This run uses the ASAP7 PDK with modified .lib files. The gates' delay, capacitance and power values were changed, so the results differ from those of the original ASAP7. The other PDK files (.lef, .gds, wire RC) are unchanged.

## src/rtl/rotor_shift_pkg.sv

```systemverilog
// rtl/rotor_shift_pkg.sv - shared constants, character classes and modular helpers for the rotor shift pipe
package rotor_shift_pkg;

  localparam int ALPHA_LEN = 26;
  localparam int DIGIT_LEN = 10;

  localparam logic [7:0] BASE_UPPER = 8'd65;
  localparam logic [7:0] BASE_LOWER = 8'd97;
  localparam logic [7:0] BASE_DIGIT = 8'd48;

  localparam logic [5:0] ALPHA_LEN6 = 6'(ALPHA_LEN);
  localparam logic [5:0] DIGIT_LEN6 = 6'(DIGIT_LEN);

  typedef enum logic [1:0] {
    CC_UPPER,
    CC_LOWER,
    CC_DIGIT,
    CC_OTHER
  } char_class_e;

  function automatic char_class_e classify(input logic [7:0] c);
    if (c >= 8'd65 && c <= 8'd90) return CC_UPPER;
    if (c >= 8'd97 && c <= 8'd122) return CC_LOWER;
    if (c >= 8'd48 && c <= 8'd57) return CC_DIGIT;
    return CC_OTHER;
  endfunction

  // off and k are both already below m, so one conditional correction suffices
  function automatic logic [5:0] shift_mod(input logic [5:0] off, input logic [5:0] k,
                                           input logic dec, input logic [5:0] m);
    logic [5:0] s;
    if (!dec) begin
      s = off + k;
      if (s >= m) s = s - m;
    end else if (off >= k) begin
      s = off - k;
    end else begin
      s = off + m - k;
    end
    return s;
  endfunction

  function automatic logic [4:0] reduce26(input logic [5:0] v);
    return (v >= ALPHA_LEN6) ? 5'(v - ALPHA_LEN6) : v[4:0];
  endfunction

endpackage

```

## src/rtl/pipe_elastic_stage.sv

```systemverilog
// rtl/pipe_elastic_stage.sv - one valid/ready register stage that refills in the cycle it drains
module pipe_elastic_stage #(
  parameter int W = 8
) (
  input  logic         clk,
  input  logic         rst,
  input  logic         in_valid_i,
  input  logic [W-1:0] in_data_i,
  output logic         in_ready_o,
  output logic         out_valid_o,
  input  logic         out_ready_i,
  output logic [W-1:0] out_data_o
);

  logic         valid_q, valid_d;
  logic [W-1:0] data_q, data_d;

  assign in_ready_o  = !valid_q || out_ready_i;
  assign out_valid_o = valid_q;
  assign out_data_o  = data_q;

  always_comb begin
    valid_d = valid_q;
    data_d  = data_q;
    if (in_ready_o) begin
      valid_d = in_valid_i;
      if (in_valid_i) data_d = in_data_i;
    end
  end

  always_ff @(posedge clk) begin
    if (rst) begin
      valid_q <= 1'b0;
      data_q  <= '0;
    end else begin
      valid_q <= valid_d;
      data_q  <= data_d;
    end
  end

endmodule

```

## src/rtl/rotor_shift_pipe.sv

```systemverilog
// rtl/rotor_shift_pipe.sv - elastic Caesar shift stage with a rotating key and configurable pipeline depth
module rotor_shift_pipe
  import rotor_shift_pkg::*;
#(
  parameter int PIPE_DEPTH = 2,
  parameter bit DIGITS_EN  = 1'b1,
  parameter int ROT_W      = 3
) (
  input  logic             clk,
  input  logic             rst,
  input  logic             cfg_load,
  input  logic [4:0]       cfg_key,
  input  logic [4:0]       cfg_step,
  input  logic [ROT_W-1:0] cfg_rot_freq,
  input  logic             cfg_mode,
  input  logic             cfg_shift_en,
  input  logic             s_valid,
  output logic             s_ready,
  input  logic [7:0]       s_data,
  output logic             m_valid,
  input  logic             m_ready,
  output logic [7:0]       m_data,
  output logic [4:0]       cur_key,
  output logic             busy
);

  logic [4:0]       key_q, key_d;
  logic [4:0]       step_q, step_d;
  logic [ROT_W-1:0] freq_q, freq_d;
  logic [ROT_W-1:0] cnt_q, cnt_d;
  logic             mode_q, mode_d;
  logic             en_q, en_d;

  char_class_e cc;
  logic [5:0]  key6, kd6, off6, res6;
  logic [7:0]  base8, xf_data;
  logic        accept, counting;

  assign cc     = classify(s_data);
  assign accept = s_valid && s_ready;
  assign counting = accept && en_q &&
                    ((cc == CC_UPPER) || (cc == CC_LOWER) || (DIGITS_EN && (cc == CC_DIGIT)));

  always_comb begin
    key6 = {1'b0, key_q};
    if (key6 >= 6'd20)      kd6 = key6 - 6'd20;
    else if (key6 >= 6'd10) kd6 = key6 - 6'd10;
    else                    kd6 = key6;
    base8   = BASE_DIGIT;
    off6    = '0;
    res6    = '0;
    xf_data = s_data;
    case (cc)
      CC_UPPER, CC_LOWER: begin
        base8   = (cc == CC_UPPER) ? BASE_UPPER : BASE_LOWER;
        off6    = 6'(s_data - base8);
        res6    = shift_mod(off6, key6, mode_q, ALPHA_LEN6);
        xf_data = base8 + {2'b00, res6};
      end
      CC_DIGIT: begin
        if (DIGITS_EN) begin
          off6    = 6'(s_data - BASE_DIGIT);
          res6    = shift_mod(off6, kd6, mode_q, DIGIT_LEN6);
          xf_data = BASE_DIGIT + {2'b00, res6};
        end
      end
      default: ;
    endcase
    if (!en_q) xf_data = s_data;
  end

  // cfg_load overrides any rotation caused by a beat accepted in the same cycle
  always_comb begin
    key_d  = key_q;
    step_d = step_q;
    freq_d = freq_q;
    cnt_d  = cnt_q;
    mode_d = mode_q;
    en_d   = en_q;
    if (counting && (freq_q != '0)) begin
      if (cnt_q == freq_q - ROT_W'(1)) begin
        cnt_d = '0;
        key_d = reduce26({1'b0, key_q} + {1'b0, step_q});
      end else begin
        cnt_d = cnt_q + ROT_W'(1);
      end
    end
    if (cfg_load) begin
      key_d  = reduce26({1'b0, cfg_key});
      step_d = reduce26({1'b0, cfg_step});
      freq_d = cfg_rot_freq;
      cnt_d  = '0;
      mode_d = cfg_mode;
      en_d   = cfg_shift_en;
    end
  end

  always_ff @(posedge clk) begin
    if (rst) begin
      key_q  <= '0;
      step_q <= '0;
      freq_q <= '0;
      cnt_q  <= '0;
      mode_q <= 1'b0;
      en_q   <= 1'b0;
    end else begin
      key_q  <= key_d;
      step_q <= step_d;
      freq_q <= freq_d;
      cnt_q  <= cnt_d;
      mode_q <= mode_d;
      en_q   <= en_d;
    end
  end

  logic                  vld [PIPE_DEPTH+1];
  logic                  rdy [PIPE_DEPTH+1];
  logic [7:0]            dat [PIPE_DEPTH+1];
  logic [PIPE_DEPTH-1:0] stage_valid;

  assign vld[0]          = s_valid;
  assign dat[0]          = xf_data;
  assign s_ready         = rdy[0];
  assign rdy[PIPE_DEPTH] = m_ready;
  assign m_valid         = vld[PIPE_DEPTH];
  assign m_data          = dat[PIPE_DEPTH];
  assign cur_key         = key_q;
  assign busy            = |stage_valid;

  for (genvar i = 0; i < PIPE_DEPTH; i++) begin : g_stage
    pipe_elastic_stage #(.W(8)) u_stage (
      .clk        (clk),
      .rst        (rst),
      .in_valid_i (vld[i]),
      .in_data_i  (dat[i]),
      .in_ready_o (rdy[i]),
      .out_valid_o(vld[i+1]),
      .out_ready_i(rdy[i+1]),
      .out_data_o (dat[i+1])
    );
    assign stage_valid[i] = vld[i+1];
  end

endmodule

```

## config.mk

```make
export PLATFORM = asap7
export DESIGN_NAME = rotor_shift_pipe
export DESIGN_NICKNAME = d
export VERILOG_FILES = /design/src/rtl/rotor_shift_pkg.sv /design/src/rtl/pipe_elastic_stage.sv /design/src/rtl/rotor_shift_pipe.sv
export SDC_FILE = /design/constraint.sdc
export NUM_CORES = 1
export LEC_CHECK = 0
export BUFFER_PORTS_ARGS = -buffer_cell BUFx2_ASAP7_75t_R
export CAP_MARGIN = 20
export CORE_MARGIN = 1
export CORE_UTILIZATION = 61
export CORNER = TC
export DETAILED_ROUTE_END_ITERATION = 10
export PLACE_DENSITY = 0.83
export SYNTH_ARGS = -nofsm -noshare
export SYNTH_HDL_FRONTEND = slang
export SYNTH_SLANG_ARGS = --single-unit
export TC_NLDM_LIB_FILES = /design/modified/asap7sc7p5t_AO_RVT_TT_nldm_211120.lib /design/modified/asap7sc7p5t_INVBUF_RVT_TT_nldm_220122.lib /design/modified/asap7sc7p5t_OA_RVT_TT_nldm_211120.lib /design/modified/asap7sc7p5t_SIMPLE_RVT_TT_nldm_211120.lib /design/modified/asap7sc7p5t_SEQ_RVT_TT_nldm_220123.lib
```

## constraint.sdc

```tcl
# times in ps, capacitances in fF
create_clock -name clk -period 490 [get_ports clk]
set_input_delay 98 -clock clk [delete_from_list [all_inputs] [get_ports clk]]
set_output_delay 98 -clock clk [all_outputs]
set_load 0.5 [all_outputs]
```

## asap7_excerpts/config.mk

```make
# From asap7/config.mk (excerpt)
# A value set with ?= is a default, which the design's own settings replace.
export DONT_USE_CELLS          = *x1p*_ASAP7* *xp*_ASAP7*
export DONT_USE_CELLS          += SDF* ICG*
export PLACE_DENSITY ?= 0.60
export MIN_ROUTING_LAYER       ?= M2
export MIN_CLK_ROUTING_LAYER   ?= M4
export MAX_ROUTING_LAYER       ?= M7
```

## asap7_excerpts/tech.lef

```lef
# From asap7/lef/asap7_tech_1x_201209.lef (excerpt)
LAYER M2
  TYPE ROUTING ;
  DIRECTION HORIZONTAL ;
  WIDTH 0.018 ;
  PITCH 0.045 0.036 ;
END M2
LAYER M3
  TYPE ROUTING ;
  DIRECTION VERTICAL ;
  PITCH 0.036 ;
  WIDTH 0.018 ;
END M3
LAYER M4
  TYPE ROUTING ;
  DIRECTION HORIZONTAL ;
  PITCH 0.048 ;
  WIDTH 0.024 ;
END M4
LAYER M5
  TYPE ROUTING ;
  DIRECTION VERTICAL ;
  PITCH 0.048 ;
  WIDTH 0.024 ;
END M5
LAYER M6
  TYPE ROUTING ;
  DIRECTION HORIZONTAL ;
  PITCH 0.064 ;
  WIDTH 0.032 ;
END M6
LAYER M7
  TYPE ROUTING ;
  DIRECTION VERTICAL ;
  PITCH 0.064 ;
  WIDTH 0.032 ;
  TYPE ROUTING ;
  DIRECTION VERTICAL ;
END M7
# From asap7/lef/asap7sc7p5t_28_R_1x_220121a.lef (excerpt)
SITE asap7sc7p5t
  CLASS CORE ;
  SIZE 0.054 BY 0.270 ;
END asap7sc7p5t
```

## asap7_excerpts/setRC.tcl

```tcl
# From asap7/setRC.tcl (excerpt)
# Resistance in kohm and capacitance in fF, per um of wire. Final timing uses extracted values instead.
set_layer_rc -layer M2 -resistance 4.62311E-02 -capacitance 1.84542E-01
set_layer_rc -layer M3 -resistance 3.63251E-02 -capacitance 1.53955E-01
set_layer_rc -layer M4 -resistance 2.03083E-02 -capacitance 1.89434E-01
set_layer_rc -layer M5 -resistance 1.93005E-02 -capacitance 1.71593E-01
set_layer_rc -layer M6 -resistance 1.18619E-02 -capacitance 1.76146E-01
set_layer_rc -layer M7 -resistance 1.25311E-02 -capacitance 1.47030E-01
set_wire_rc -signal -resistance 3.23151E-02 -capacitance 1.73323E-01
set_wire_rc -clock -resistance 5.13971E-02 -capacitance 1.44549E-01
```

## asap7_excerpts/modified/cells.lib

```liberty
/* Modified .lib (not the original ASAP7 values) */
/* An excerpt, not the whole library; the values are the modified ones that the flow read. It holds,
   for a selection of cell families, the type with the most total area after synthesis. It also
   covers part of the worst setup path after synthesis. Delay tables are given for some arcs of that
   path, cut to the rows and columns near its slews and loads. Of an arc's conditions, only those
   that set its delay on the path are kept. Further tables are examples, with their first few index
   points only. Units and nominal conditions, the same in each file, are given once. Everything else
   is left out. */
/* /design/modified/asap7sc7p5t_AO_RVT_TT_nldm_211120.lib (modified) */
library (asap7sc7p5t_AO_RVT_TT_nldm_211120) {
  delay_model : table_lookup;
  capacitive_load_unit (1,ff);
  leakage_power_unit : "1pW";
  time_unit : "1ps";
  voltage_unit : "1V";
  nom_voltage : 0.7;
  lu_table_template (delay_template_7x7_x1) {
    variable_1 : input_net_transition;
    variable_2 : total_output_net_capacitance;
  }
  cell (AO21x1_ASAP7_75t_R) {
    area : 0.08748;
    leakage_power () {
      value : 171.08;
    }
    pin (Y) {
      direction : output;
      function : "(A1 * A2) + (B)";
    }
    pin (A1) {
      direction : input;
      capacitance : 0.617188;
      rise_capacitance : 0.617188;
      fall_capacitance : 0.607702;
    }
    pin (A2) {
      direction : input;
      capacitance : 0.632722;
      rise_capacitance : 0.632722;
      fall_capacitance : 0.632267;
    }
    pin (B) {
      direction : input;
      capacitance : 0.633518;
      rise_capacitance : 0.626606;
      fall_capacitance : 0.633518;
    }
  }
  cell (AO32x1_ASAP7_75t_R) {
    area : 0.11664;
    pin (Y) {
      direction : output;
      function : "(A1 * A2 * A3) + (B1 * B2)";
      timing () {
        related_pin : "B2";
        timing_sense : positive_unate;
        timing_type : combinational;
        when : "(A1 * A2 * !A3 * B1)";
        cell_fall (delay_template_7x7_x1) {
          index_1 ("5, 10, 20");
          index_2 ("0.72, 1.44");
          values ( \
            "28.0686, 31.4715", \
            "29.5133, 32.8843", \
            "32.5584, 35.9405" \
          );
        }
      }
    }
    pin (A1) {
      direction : input;
      capacitance : 0.557663;
      rise_capacitance : 0.553347;
      fall_capacitance : 0.557663;
    }
    pin (A2) {
      direction : input;
      capacitance : 0.462728;
      rise_capacitance : 0.462728;
      fall_capacitance : 0.458632;
    }
    pin (A3) {
      direction : input;
      capacitance : 0.516513;
      rise_capacitance : 0.516513;
      fall_capacitance : 0.511767;
    }
    pin (B1) {
      direction : input;
      capacitance : 0.491787;
      rise_capacitance : 0.491787;
      fall_capacitance : 0.491771;
    }
    pin (B2) {
      direction : input;
      capacitance : 0.445258;
      rise_capacitance : 0.445258;
      fall_capacitance : 0.438976;
    }
  }
}
/* /design/modified/asap7sc7p5t_INVBUF_RVT_TT_nldm_220122.lib (modified) */
library (asap7sc7p5t_INVBUF_RVT_TT_nldm_211120) {
  lu_table_template (delay_template_7x7_x1) {
    variable_1 : input_net_transition;
    variable_2 : total_output_net_capacitance;
  }
  cell (BUFx2_ASAP7_75t_R) {
    area : 0.0729;
    leakage_power () {
      value : 133.697;
    }
    pin (Y) {
      direction : output;
      function : "A";
    }
    pin (A) {
      direction : input;
      capacitance : 0.523593;
      rise_capacitance : 0.523593;
      fall_capacitance : 0.523545;
    }
  }
  cell (BUFx3_ASAP7_75t_R) {
    area : 0.08748;
    pin (Y) {
      direction : output;
      function : "A";
      timing () {
        related_pin : "A";
        timing_sense : positive_unate;
        timing_type : combinational;
        cell_fall (delay_template_7x7_x1) {
          index_1 ("5, 10, 20");
          index_2 ("2.88, 5.76");
          values ( \
            "12.452, 14.9328", \
            "13.5738, 16.0536", \
            "15.996, 18.462" \
          );
        }
      }
    }
    pin (A) {
      direction : input;
      capacitance : 0.616998;
      rise_capacitance : 0.616998;
      fall_capacitance : 0.616975;
    }
  }
  cell (INVx1_ASAP7_75t_R) {
    area : 0.04374;
    leakage_power () {
      value : 61.9021;
    }
    pin (Y) {
      direction : output;
      function : "!A";
      timing () {
        related_pin : "A";
        timing_sense : negative_unate;
        timing_type : combinational;
        cell_fall (delay_template_7x7_x1) {
          index_1 ("5, 10, 20, 40, 80");
          index_2 ("0.72, 1.44, 2.88, 5.76");
          values ( \
            "4.38378, 6.12924, 9.54701, 16.3693", \
            "5.6305, 7.41651, 10.8309, 17.6289", \
            "7.37745, 9.76324, 13.4332, 20.2188", \
            "9.68637, 13.0105, 17.9457, 25.5858", \
            "12.671, 17.3141, 24.2335, 34.414" \
          );
        }
      }
    }
    pin (A) {
      direction : input;
      capacitance : 0.60133;
      rise_capacitance : 0.60133;
      fall_capacitance : 0.601058;
    }
  }
}
/* /design/modified/asap7sc7p5t_OA_RVT_TT_nldm_211120.lib (modified) */
library (asap7sc7p5t_OA_RVT_TT_nldm_211120) {
  lu_table_template (delay_template_7x7_x1) {
    variable_1 : input_net_transition;
    variable_2 : total_output_net_capacitance;
  }
  power_lut_template (power_template_7x7_x1) {
    variable_1 : input_transition_time;
    variable_2 : total_output_net_capacitance;
  }
  cell (OA211x2_ASAP7_75t_R) {
    area : 0.11664;
    leakage_power () {
      value : 152.108;
    }
    pin (Y) {
      direction : output;
      function : "(A1 * B * C) + (A2 * B * C)";
      timing () {
        related_pin : "B";
        timing_sense : positive_unate;
        timing_type : combinational;
        when : "(A1 * A2 * C)";
        cell_fall (delay_template_7x7_x1) {
          index_1 ("10, 20, 40");
          index_2 ("2.88, 5.76");
          values ( \
            "28.6147, 33.0878", \
            "30.9113, 35.4147", \
            "36.1885, 40.7275" \
          );
        }
      }
      internal_power () {
        related_pin : "C";
        when : "(!A1 * A2 * B)";
        rise_power (power_template_7x7_x1) {
          index_1 ("5, 10, 20");
          index_2 ("1.44, 2.88, 5.76");
          values ( \
            "0.213468, 0.220479, 0.229438", \
            "0.211232, 0.218402, 0.227976", \
            "0.209639, 0.216259, 0.225258" \
          );
        }
      }
    }
    pin (A1) {
      direction : input;
      capacitance : 0.483211;
      rise_capacitance : 0.478292;
      fall_capacitance : 0.483211;
    }
    pin (A2) {
      direction : input;
      capacitance : 0.511739;
      rise_capacitance : 0.511484;
      fall_capacitance : 0.511739;
    }
    pin (B) {
      direction : input;
      capacitance : 0.389874;
      rise_capacitance : 0.389874;
      fall_capacitance : 0.383674;
    }
    pin (C) {
      direction : input;
      capacitance : 0.400409;
      rise_capacitance : 0.400409;
      fall_capacitance : 0.391897;
    }
  }
}
/* /design/modified/asap7sc7p5t_SIMPLE_RVT_TT_nldm_211120.lib (modified) */
library (asap7sc7p5t_SIMPLE_RVT_TT_nldm_211120) {
  lu_table_template (delay_template_7x7_x1) {
    variable_1 : input_net_transition;
    variable_2 : total_output_net_capacitance;
  }
  power_lut_template (power_template_7x7_x1) {
    variable_1 : input_transition_time;
    variable_2 : total_output_net_capacitance;
  }
  cell (AND3x1_ASAP7_75t_R) {
    area : 0.08748;
    leakage_power () {
      value : 75.57;
    }
    pin (Y) {
      direction : output;
      function : "(A * B * C)";
    }
    pin (A) {
      direction : input;
      capacitance : 0.483599;
      rise_capacitance : 0.483064;
      fall_capacitance : 0.483599;
    }
    pin (B) {
      direction : input;
      capacitance : 0.453472;
      rise_capacitance : 0.453472;
      fall_capacitance : 0.443703;
    }
    pin (C) {
      direction : input;
      capacitance : 0.452878;
      rise_capacitance : 0.452878;
      fall_capacitance : 0.442207;
    }
  }
  cell (AND5x1_ASAP7_75t_R) {
    area : 0.11664;
    pin (Y) {
      direction : output;
      function : "(A * B * C * D * E)";
      timing () {
        related_pin : "C";
        timing_sense : positive_unate;
        timing_type : combinational;
        cell_fall (delay_template_7x7_x1) {
          index_1 ("5, 10, 20, 40");
          index_2 ("5.76, 11.52, 23.04");
          values ( \
            "22.9389, 34.3972, 57.2082", \
            "23.9592, 35.4215, 58.2337", \
            "26.2132, 37.6786, 60.4833", \
            "30.3125, 41.7829, 64.6014" \
          );
        }
      }
    }
    pin (A) {
      direction : input;
      capacitance : 0.422672;
      rise_capacitance : 0.421105;
      fall_capacitance : 0.422672;
    }
    pin (B) {
      direction : input;
      capacitance : 0.383483;
      rise_capacitance : 0.383483;
      fall_capacitance : 0.374724;
    }
    pin (C) {
      direction : input;
      capacitance : 0.382722;
      rise_capacitance : 0.382722;
      fall_capacitance : 0.373007;
    }
    pin (D) {
      direction : input;
      capacitance : 0.383902;
      rise_capacitance : 0.383902;
      fall_capacitance : 0.373319;
    }
    pin (E) {
      direction : input;
      capacitance : 0.41412;
      rise_capacitance : 0.41412;
      fall_capacitance : 0.402714;
    }
  }
  cell (FAx1_ASAP7_75t_R) {
    area : 0.20412;
    leakage_power () {
      value : 229.164;
    }
    pin (CON) {
      direction : output;
      function : "(!A * !B) + (!A * !CI) + (!B * !CI)";
      timing () {
        related_pin : "B";
        timing_sense : negative_unate;
        timing_type : combinational;
        when : "(!A * CI)";
        cell_rise (delay_template_7x7_x1) {
          index_1 ("10, 20, 40");
          index_2 ("2.88, 5.76");
          values ( \
            "29.8567, 46.9395", \
            "32.2891, 49.4582", \
            "37.1016, 54.3111" \
          );
        }
      }
      internal_power () {
        related_pin : "CI";
        when : "(!A * B)";
        rise_power (power_template_7x7_x1) {
          index_1 ("5, 10, 20");
          index_2 ("0.72, 1.44, 2.88");
          values ( \
            "0.170634, 0.171296, 0.171924", \
            "0.169427, 0.17001, 0.170782", \
            "0.165744, 0.167513, 0.168607" \
          );
        }
      }
    }
    pin (SN) {
      direction : output;
      function : "(A * B * !CI) + (A * !B * CI) + (!A * B * CI) + (!A * !B * !CI)";
    }
    pin (A) {
      direction : input;
      capacitance : 1.97312;
      rise_capacitance : 1.96915;
      fall_capacitance : 1.97312;
    }
    pin (B) {
      direction : input;
      capacitance : 2.15645;
      rise_capacitance : 2.15553;
      fall_capacitance : 2.15645;
    }
    pin (CI) {
      direction : input;
      capacitance : 1.61402;
      rise_capacitance : 1.61168;
      fall_capacitance : 1.61402;
    }
  }
  cell (NAND2x1_ASAP7_75t_R) {
    area : 0.08748;
    leakage_power () {
      value : 126.817;
    }
    pin (Y) {
      direction : output;
      function : "(!A) + (!B)";
      timing () {
        related_pin : "A";
        timing_sense : negative_unate;
        timing_type : combinational;
        cell_rise (delay_template_7x7_x1) {
          index_1 ("5, 10");
          index_2 ("0.72, 1.44");
          values ( \
            "7.57528, 9.73915", \
            "8.82752, 11.0624" \
          );
        }
      }
    }
    pin (A) {
      direction : input;
      capacitance : 0.960478;
      rise_capacitance : 0.960478;
      fall_capacitance : 0.925352;
    }
    pin (B) {
      direction : input;
      capacitance : 0.960621;
      rise_capacitance : 0.959178;
      fall_capacitance : 0.960621;
    }
  }
  cell (NOR2x1_ASAP7_75t_R) {
    area : 0.08748;
    leakage_power () {
      value : 118.17;
    }
    pin (Y) {
      direction : output;
      function : "(!A * !B)";
      timing () {
        related_pin : "A";
        timing_sense : negative_unate;
        timing_type : combinational;
        cell_rise (delay_template_7x7_x1) {
          index_1 ("5, 10, 20");
          index_2 ("0.72, 1.44");
          values ( \
            "5.22283, 6.80169", \
            "6.06898, 7.66029", \
            "7.41241, 9.18313" \
          );
        }
      }
    }
    pin (A) {
      direction : input;
      capacitance : 1.1015;
      rise_capacitance : 1.06012;
      fall_capacitance : 1.1015;
    }
    pin (B) {
      direction : input;
      capacitance : 1.1189;
      rise_capacitance : 1.1189;
      fall_capacitance : 1.11618;
    }
  }
  cell (OR3x1_ASAP7_75t_R) {
    area : 0.08748;
    leakage_power () {
      value : 75.0777;
    }
    pin (Y) {
      direction : output;
      function : "(A) + (B) + (C)";
      timing () {
        related_pin : "C";
        timing_sense : positive_unate;
        timing_type : combinational;
        cell_fall (delay_template_7x7_x1) {
          index_1 ("5, 10, 20");
          index_2 ("2.88, 5.76, 11.52");
          values ( \
            "34.1043, 43.4707, 60.8643", \
            "35.1451, 44.484, 61.897", \
            "37.0187, 46.3881, 63.801" \
          );
        }
      }
    }
    pin (A) {
      direction : input;
      capacitance : 0.532358;
      rise_capacitance : 0.532358;
      fall_capacitance : 0.530471;
    }
    pin (B) {
      direction : input;
      capacitance : 0.497756;
      rise_capacitance : 0.487569;
      fall_capacitance : 0.497756;
    }
    pin (C) {
      direction : input;
      capacitance : 0.498013;
      rise_capacitance : 0.486876;
      fall_capacitance : 0.498013;
    }
  }
  cell (XNOR2x2_ASAP7_75t_R) {
    area : 0.16038;
    leakage_power () {
      value : 314.594;
    }
    pin (Y) {
      direction : output;
      function : "(A * B) + (!A * !B)";
      timing () {
        related_pin : "A";
        timing_sense : negative_unate;
        timing_type : combinational;
        when : "!B";
        cell_rise (delay_template_7x7_x1) {
          index_1 ("20, 40, 80");
          index_2 ("1.44, 2.88, 5.76");
          values ( \
            "16.733, 18.4189, 21.4849", \
            "18.8217, 20.5126, 23.5815", \
            "21.7378, 23.4229, 26.4923" \
          );
        }
      }
    }
    pin (A) {
      direction : input;
      capacitance : 0.992108;
      rise_capacitance : 0.987761;
      fall_capacitance : 0.992108;
    }
    pin (B) {
      direction : input;
      capacitance : 0.959155;
      rise_capacitance : 0.959155;
      fall_capacitance : 0.852485;
    }
  }
}
/* /design/modified/asap7sc7p5t_SEQ_RVT_TT_nldm_220123.lib (modified) */
library (asap7sc7p5t_SEQ_RVT_TT_nldm_220123) {
  lu_table_template (delay_template_7x7) {
    variable_1 : input_net_transition;
    variable_2 : total_output_net_capacitance;
  }
  power_lut_template (passive_power_template_7x1) {
    variable_1 : input_transition_time;
  }
  cell (DFFHQNx1_ASAP7_75t_R) {
    area : 0.2916;
    leakage_power () {
      value : 209.061;
    }
    pin (QN) {
      direction : output;
      function : "IQN";
      timing () {
        related_pin : "CLK";
        timing_sense : non_unate;
        timing_type : rising_edge;
        cell_rise (delay_template_7x7) {
          index_1 ("5, 10, 20");
          index_2 ("0.72, 1.44, 2.88");
          values ( \
            "24.8494, 27.432, 31.6383", \
            "25.764, 28.3495, 32.5567", \
            "27.4909, 30.0772, 34.2839" \
          );
        }
      }
    }
    pin (CLK) {
      direction : input;
      capacitance : 0.365547;
      rise_capacitance : 0.36534;
      fall_capacitance : 0.365547;
      internal_power () {
        when : "(!D * !QN)";
        fall_power (passive_power_template_7x1) {
          index_1 ("5, 10");
          values ( \
            "0.591052, 0.587517" \
          );
        }
      }
    }
    pin (D) {
      direction : input;
      capacitance : 0.430293;
      rise_capacitance : 0.430293;
      fall_capacitance : 0.427894;
    }
    ff (IQN,IQNN) {
      clocked_on : "CLK";
      next_state : "!D";
    }
  }
}
```

The following results are with the modified .lib, not the original.
### Use of the excerpt's cells after synthesis

Cells by type
* DFFHQNx1: count 36, area of all instances 10.498 µm²
* FAx1: count 18, area of all instances 3.674 µm²
* OA211x2: count 31, area of all instances 3.616 µm²
* XNOR2x2: count 21, area of all instances 3.368 µm²
* NAND2x1: count 38, area of all instances 3.324 µm²
* INVx1: count 66, area of all instances 2.887 µm²
* OR3x1: count 33, area of all instances 2.887 µm²
* AO21x1: count 31, area of all instances 2.712 µm²
* BUFx2: count 34, area of all instances 2.479 µm²
* AND3x1: count 28, area of all instances 2.449 µm²
* NOR2x1: count 18, area of all instances 1.575 µm²
* AO32x1: count 5, area of all instances 0.583 µm²
* AND5x1: count 3, area of all instances 0.350 µm²
* BUFx3: count 4, area of all instances 0.350 µm²
* types not in the excerpt (25): count 158, area of all instances 20.164 µm²
* total: count 524, area of all instances 60.915 µm²

### Worst setup path after synthesis, arc by arc

No wires, ideal clock.

* path kind: input to register
* input arrival: 98.0 ps

Arcs
* BUFx3: timing arc A -> Y, edges fall -> fall, slew at the input 0.0 ps, output load 5.59 fF, cell delay 13.7 ps, output arrival 111.7 ps
* BUFx2: timing arc A -> Y, edges fall -> fall, slew at the input 11.3 ps, output load 8.15 fF, cell delay 21.8 ps, output arrival 133.4 ps
* XNOR2x2: timing arc A -> Y, edges fall -> rise, slew at the input 20.7 ps, output load 2.15 fF, cell delay 17.6 ps, output arrival 151.1 ps
* INVx1: timing arc A -> Y, edges rise -> fall, slew at the input 8.0 ps, output load 4.31 fF, cell delay 13.7 ps, output arrival 164.8 ps
* FAx1: timing arc B -> CON, edges fall -> rise, slew at the input 22.3 ps, output load 2.98 fF, cell delay 33.5 ps, output arrival 198.2 ps
* INVx1: timing arc A -> Y, edges rise -> fall, slew at the input 54.4 ps, output load 1.86 fF, cell delay 16.2 ps, output arrival 214.5 ps
* AO21x1: timing arc B -> Y, edges fall -> fall, slew at the input 18.1 ps, output load 1.84 fF, cell delay 28.1 ps, output arrival 242.5 ps
* AND5x1: timing arc C -> Y, edges fall -> fall, slew at the input 16.7 ps, output load 0.51 fF, cell delay 15.0 ps, output arrival 257.5 ps
* OR4x1: timing arc D -> Y, edges fall -> fall, slew at the input 4.9 ps, output load 3.12 fF, cell delay 43.9 ps, output arrival 301.4 ps
* AND4x1: timing arc A -> Y, edges fall -> fall, slew at the input 27.6 ps, output load 1.07 fF, cell delay 13.6 ps, output arrival 315.1 ps
* AO32x1: timing arc B2 -> Y, edges fall -> fall, slew at the input 6.7 ps, output load 0.50 fF, cell delay 27.5 ps, output arrival 342.6 ps
* OR3x1: timing arc C -> Y, edges fall -> fall, slew at the input 10.3 ps, output load 3.16 fF, cell delay 36.1 ps, output arrival 378.7 ps
* OA211x2: timing arc B -> Y, edges fall -> fall, slew at the input 25.4 ps, output load 3.21 fF, cell delay 32.8 ps, output arrival 411.5 ps
* AOI21x1: timing arc A2 -> Y, edges fall -> rise, slew at the input 15.1 ps, output load 0.86 fF, cell delay 13.2 ps, output arrival 424.8 ps
* OA31x2: timing arc A2 -> Y, edges rise -> rise, slew at the input 15.5 ps, output load 0.43 fF, cell delay 18.4 ps, output arrival 443.2 ps

* data arrival time: 443.2 ps
* data required time: 482.7 ps
* setup slack: 39.5 ps

The following results are with the modified .lib, not the original.
==> flow_summary_export.csv <==
group,metric,value,unit
synth,ys_ff_latch,36,
routing,avgViaCountPerCell,7.679,
synth,yosysWarnings,1,
power,switching_share,0.3882,
synth,synth-xor-area-share,0.07109,
timing,tns,0,ps
clocking,cts_tree,"done",
critical_path,end_kind,"register",
clocking,clkTransAtPathRegs,21,ps
clocking,cts_setup_buffers,0,
routing,dr_wl_m3,585,microns
routing,wl_m2,409,microns
power,power.internal,207.0,uW
die,core.rowCount,36,
final_layout,drive_gt1_frac,0.3524,
final_layout,fin_cells,614,
timing,clock_skew,3.399,ps
run_status,outcome,"finished, final reports clean",
place,postPlaceCellArea,63.70,sq um
grt,overflow,0,
die,die_w,11.99,microns
clocking,insertion_delay,33,ps
final_layout,final_util,0.6655,
timing,holdWs,27.98,ps
power,p_switching,131.4,uW
final_layout,final_cell_area,64.27,sq um
grt,grt_max_degree,26,
final_layout,antenna_cells,0,
synth,synth_adder_area_share,0.06032,
synth,synth.top_cell.area_share,0.1723,
synth,synth_comb_area_leader,"compound AO/OA/AOI/OAI gates",
timing,slew_viol_final,0,
synth,synth.area.top_cells,"DFFHQNx1 17%, FAx1 6.0%, OA211x2 5.9%",
timing,slew_headroom,0.6803,
timing,fin_crit,429.3,ps
power,powerDensity,5267,nW/um^2
die,initial_core_util,0.6307,
hold_path,min_path_type,"register to register",
run,drv_cap,0,
critical_path,crit_fanout,13,
die,ioPinCount,44,
routing,m4WireLength,128,microns
synth,ys_seq_area_frac,0.1723,
synth,synth_nets,570,
grt,first_global_vias,4306,
routing,dr.pass1.iters,4,
synth,yosysTopAreaCell,"DFFHQNx1",
die,core,96.58,sq um
power,clkPwrFrac,0.129,
grt,grt_use_total,0.09636,
final_layout,nNetsFinal,587,
clocking,clock_sinks,36,
timing,finalCritPeriodShare,0.8762,
clocking,cts-root-buf,"BUFx2",
timing,setup_viol,0,
final_layout,area_delta_synth_final,5.505,%
critical_path,critPathRequiredTime,514,ps
critical_path,arrival,453,ps
routing,drc_errors,0,
place,dp.cells,606,
die,die_h,11.99,microns
place,gp_congestion,0.5621,
clocking,cts-htree-levels,2,
routing,dr_total_vias,4715,
synth,synth-main-ff-cell,"DFFHQNx1",
timing,worst_slew_pin_slew,102.3,ps
place,dp_hpwl,950.3,microns
synth,synth_area_per_cell,0.1162,sq um
clocking,cts.repair.resized,0,
synth,synth_area,60.92,sq um
place,place.port_buffers,43,
grt,grt_pass1_wl,1904,microns
synth,yosys.area_share.simple,0.2697,
synth,async_flop_share,0,
routing,drt-total-wl,1159,microns
clocking,cts_hold_buf,0,
critical_path,critPathKind,"input pin to register",
power,p_seq_frac,0.308,
die,die_area,143.8,sq um
power,leakage,0.05177,uW
timing,hold_viol_final,0,
synth,synth_compound_area_frac,0.3272,
routing,drtIter0Drc,180,
timing,rsz0062_at_grt,"false",
power,ir_drop,0.001897,V
routing,wire_per_inst,1.888,microns
timing,fmax,2329,MHz
clocking,cts_buffers,5,
clocking,clock_path_buffers,2,
critical_path,startpoint_type,"input pin",
power,p_comb_frac,0.564,
synth,synth_cell_types,39,
routing,postRouteAntennaNets,0,
synth,synth_cells,524,
==> cell usage in the layout, fill, tap and decap left out, drive strengths merged, types with 12 or more instances in the layout <==
master	instances
INV	72
BUF	54
NAND2	38
DFFHQN	36
OR3	33
AO21	32
OA211	31
AND3	28
OA21	23
XNOR2	21
NOR2	18
FA	18
OAI21	16
AND2	16
OR2	13
AOI21	12
==> final timing paths <==
| check | start | cells after the start | slack (ps) | to |
|---|---|---|---|---|
| setup reg to reg | cur_key[1]$_SDFFE_PP0P_ | 16 | 67 | g_stage[0].u_stage.out_data_o[3]$_SDFFE_PP0P_ |
| hold reg to reg | step_q[4]$_SDFFE_PP0P_ | 1 | 28 | step_q[4]$_SDFFE_PP0P_ |
| hold / removal | step_q[4]$_SDFFE_PP0P_ | 1 | 28 | step_q[4]$_SDFFE_PP0P_ |
| setup / recovery | s_data[0] | 14 | 61 | g_stage[0].u_stage.out_data_o[5]$_SDFFE_PP0P_ |
==> worst max-delay path: stages <==
cell	delay [ps]
BUFx2	22
XNOR2x2	19
INVx1	14
FAx1	37
INVx1	18
AO21x1	31
AND5x1	16
OR4x1	46
AND4x1	15
AO32x1	29
OR3x1	37
OA211x2	34
AOI21x1	14
OA31x2	19
==> cell families after synthesis <==
family	count (synthesis)
AOI/OAI and AO/OA	157
buffers and inverters	108
xor gates and xnor gates	27
adders and majority gates	18
DFF	36
and+or+nand+nor	178
==> metal layers <==
layer  up-vias  GRT usage  share of wire
M7           -          0              0
M6           0          0              0
M5           0    0.02469          0.030
M4          28    0.01602           0.11
M3         310     0.2034           0.50
M2        2544     0.2207           0.35
M1        1833          -              -
==> flip-flops by register name, indices dropped and copies added, names as in the netlist <==
name and cells:
mode_q 1, g_stage.u_stage.out_data_o 16, en_q 1, freq_q 3
cur_key 5, step_q 5, cnt_q 3, g_stage.u_stage.out_valid_o 2
==> synth_stat cells (18+ instances only) <==
cell and n:
INVx1 66, NAND2x1 38, DFFHQNx1 36, BUFx2 34
OR3x1 33, AO21x1 31, OA211x2 31, AND3x1 28
OA21x2 23, XNOR2x2 21, FAx1 18, NOR2x1 18
==> power by group through the flow <==
stage	sequential, uW	clock (uW)	combinational [uW]
6_report	104	43.6	191
5_1_grt	104	47.5	199
4_1_cts	104	44.5	190
3_5_place_dp	107	0	190
3_3_place_gp	107	0	187
2_1_floorplan	104	0	172
==> final cells by class <==
cell class / count / area (sq um)
clock inverter: 3 / 0.2041
fill: 508 / 32.31
tap: 72 / 2.100
timing repair buffer: 49 / 3.660
sequential: 36 / 10.50
inverter: 69 / 3.076
multi-input combinational: 380 / 44.37
clock buffer: 5 / 0.3645
==> metrics by stage <==
stage / worst slack [ps] / power (uW)
detailed placement: 34.01 / 297.2
floorplan: 39.48 / 275.5
finish: 60.67 / 338.5
CTS: 65.77 / 338.7
global placement: 42.27 / 293.9
global route: 51.63 / 350.9
(Power assumes the default switching activity.)
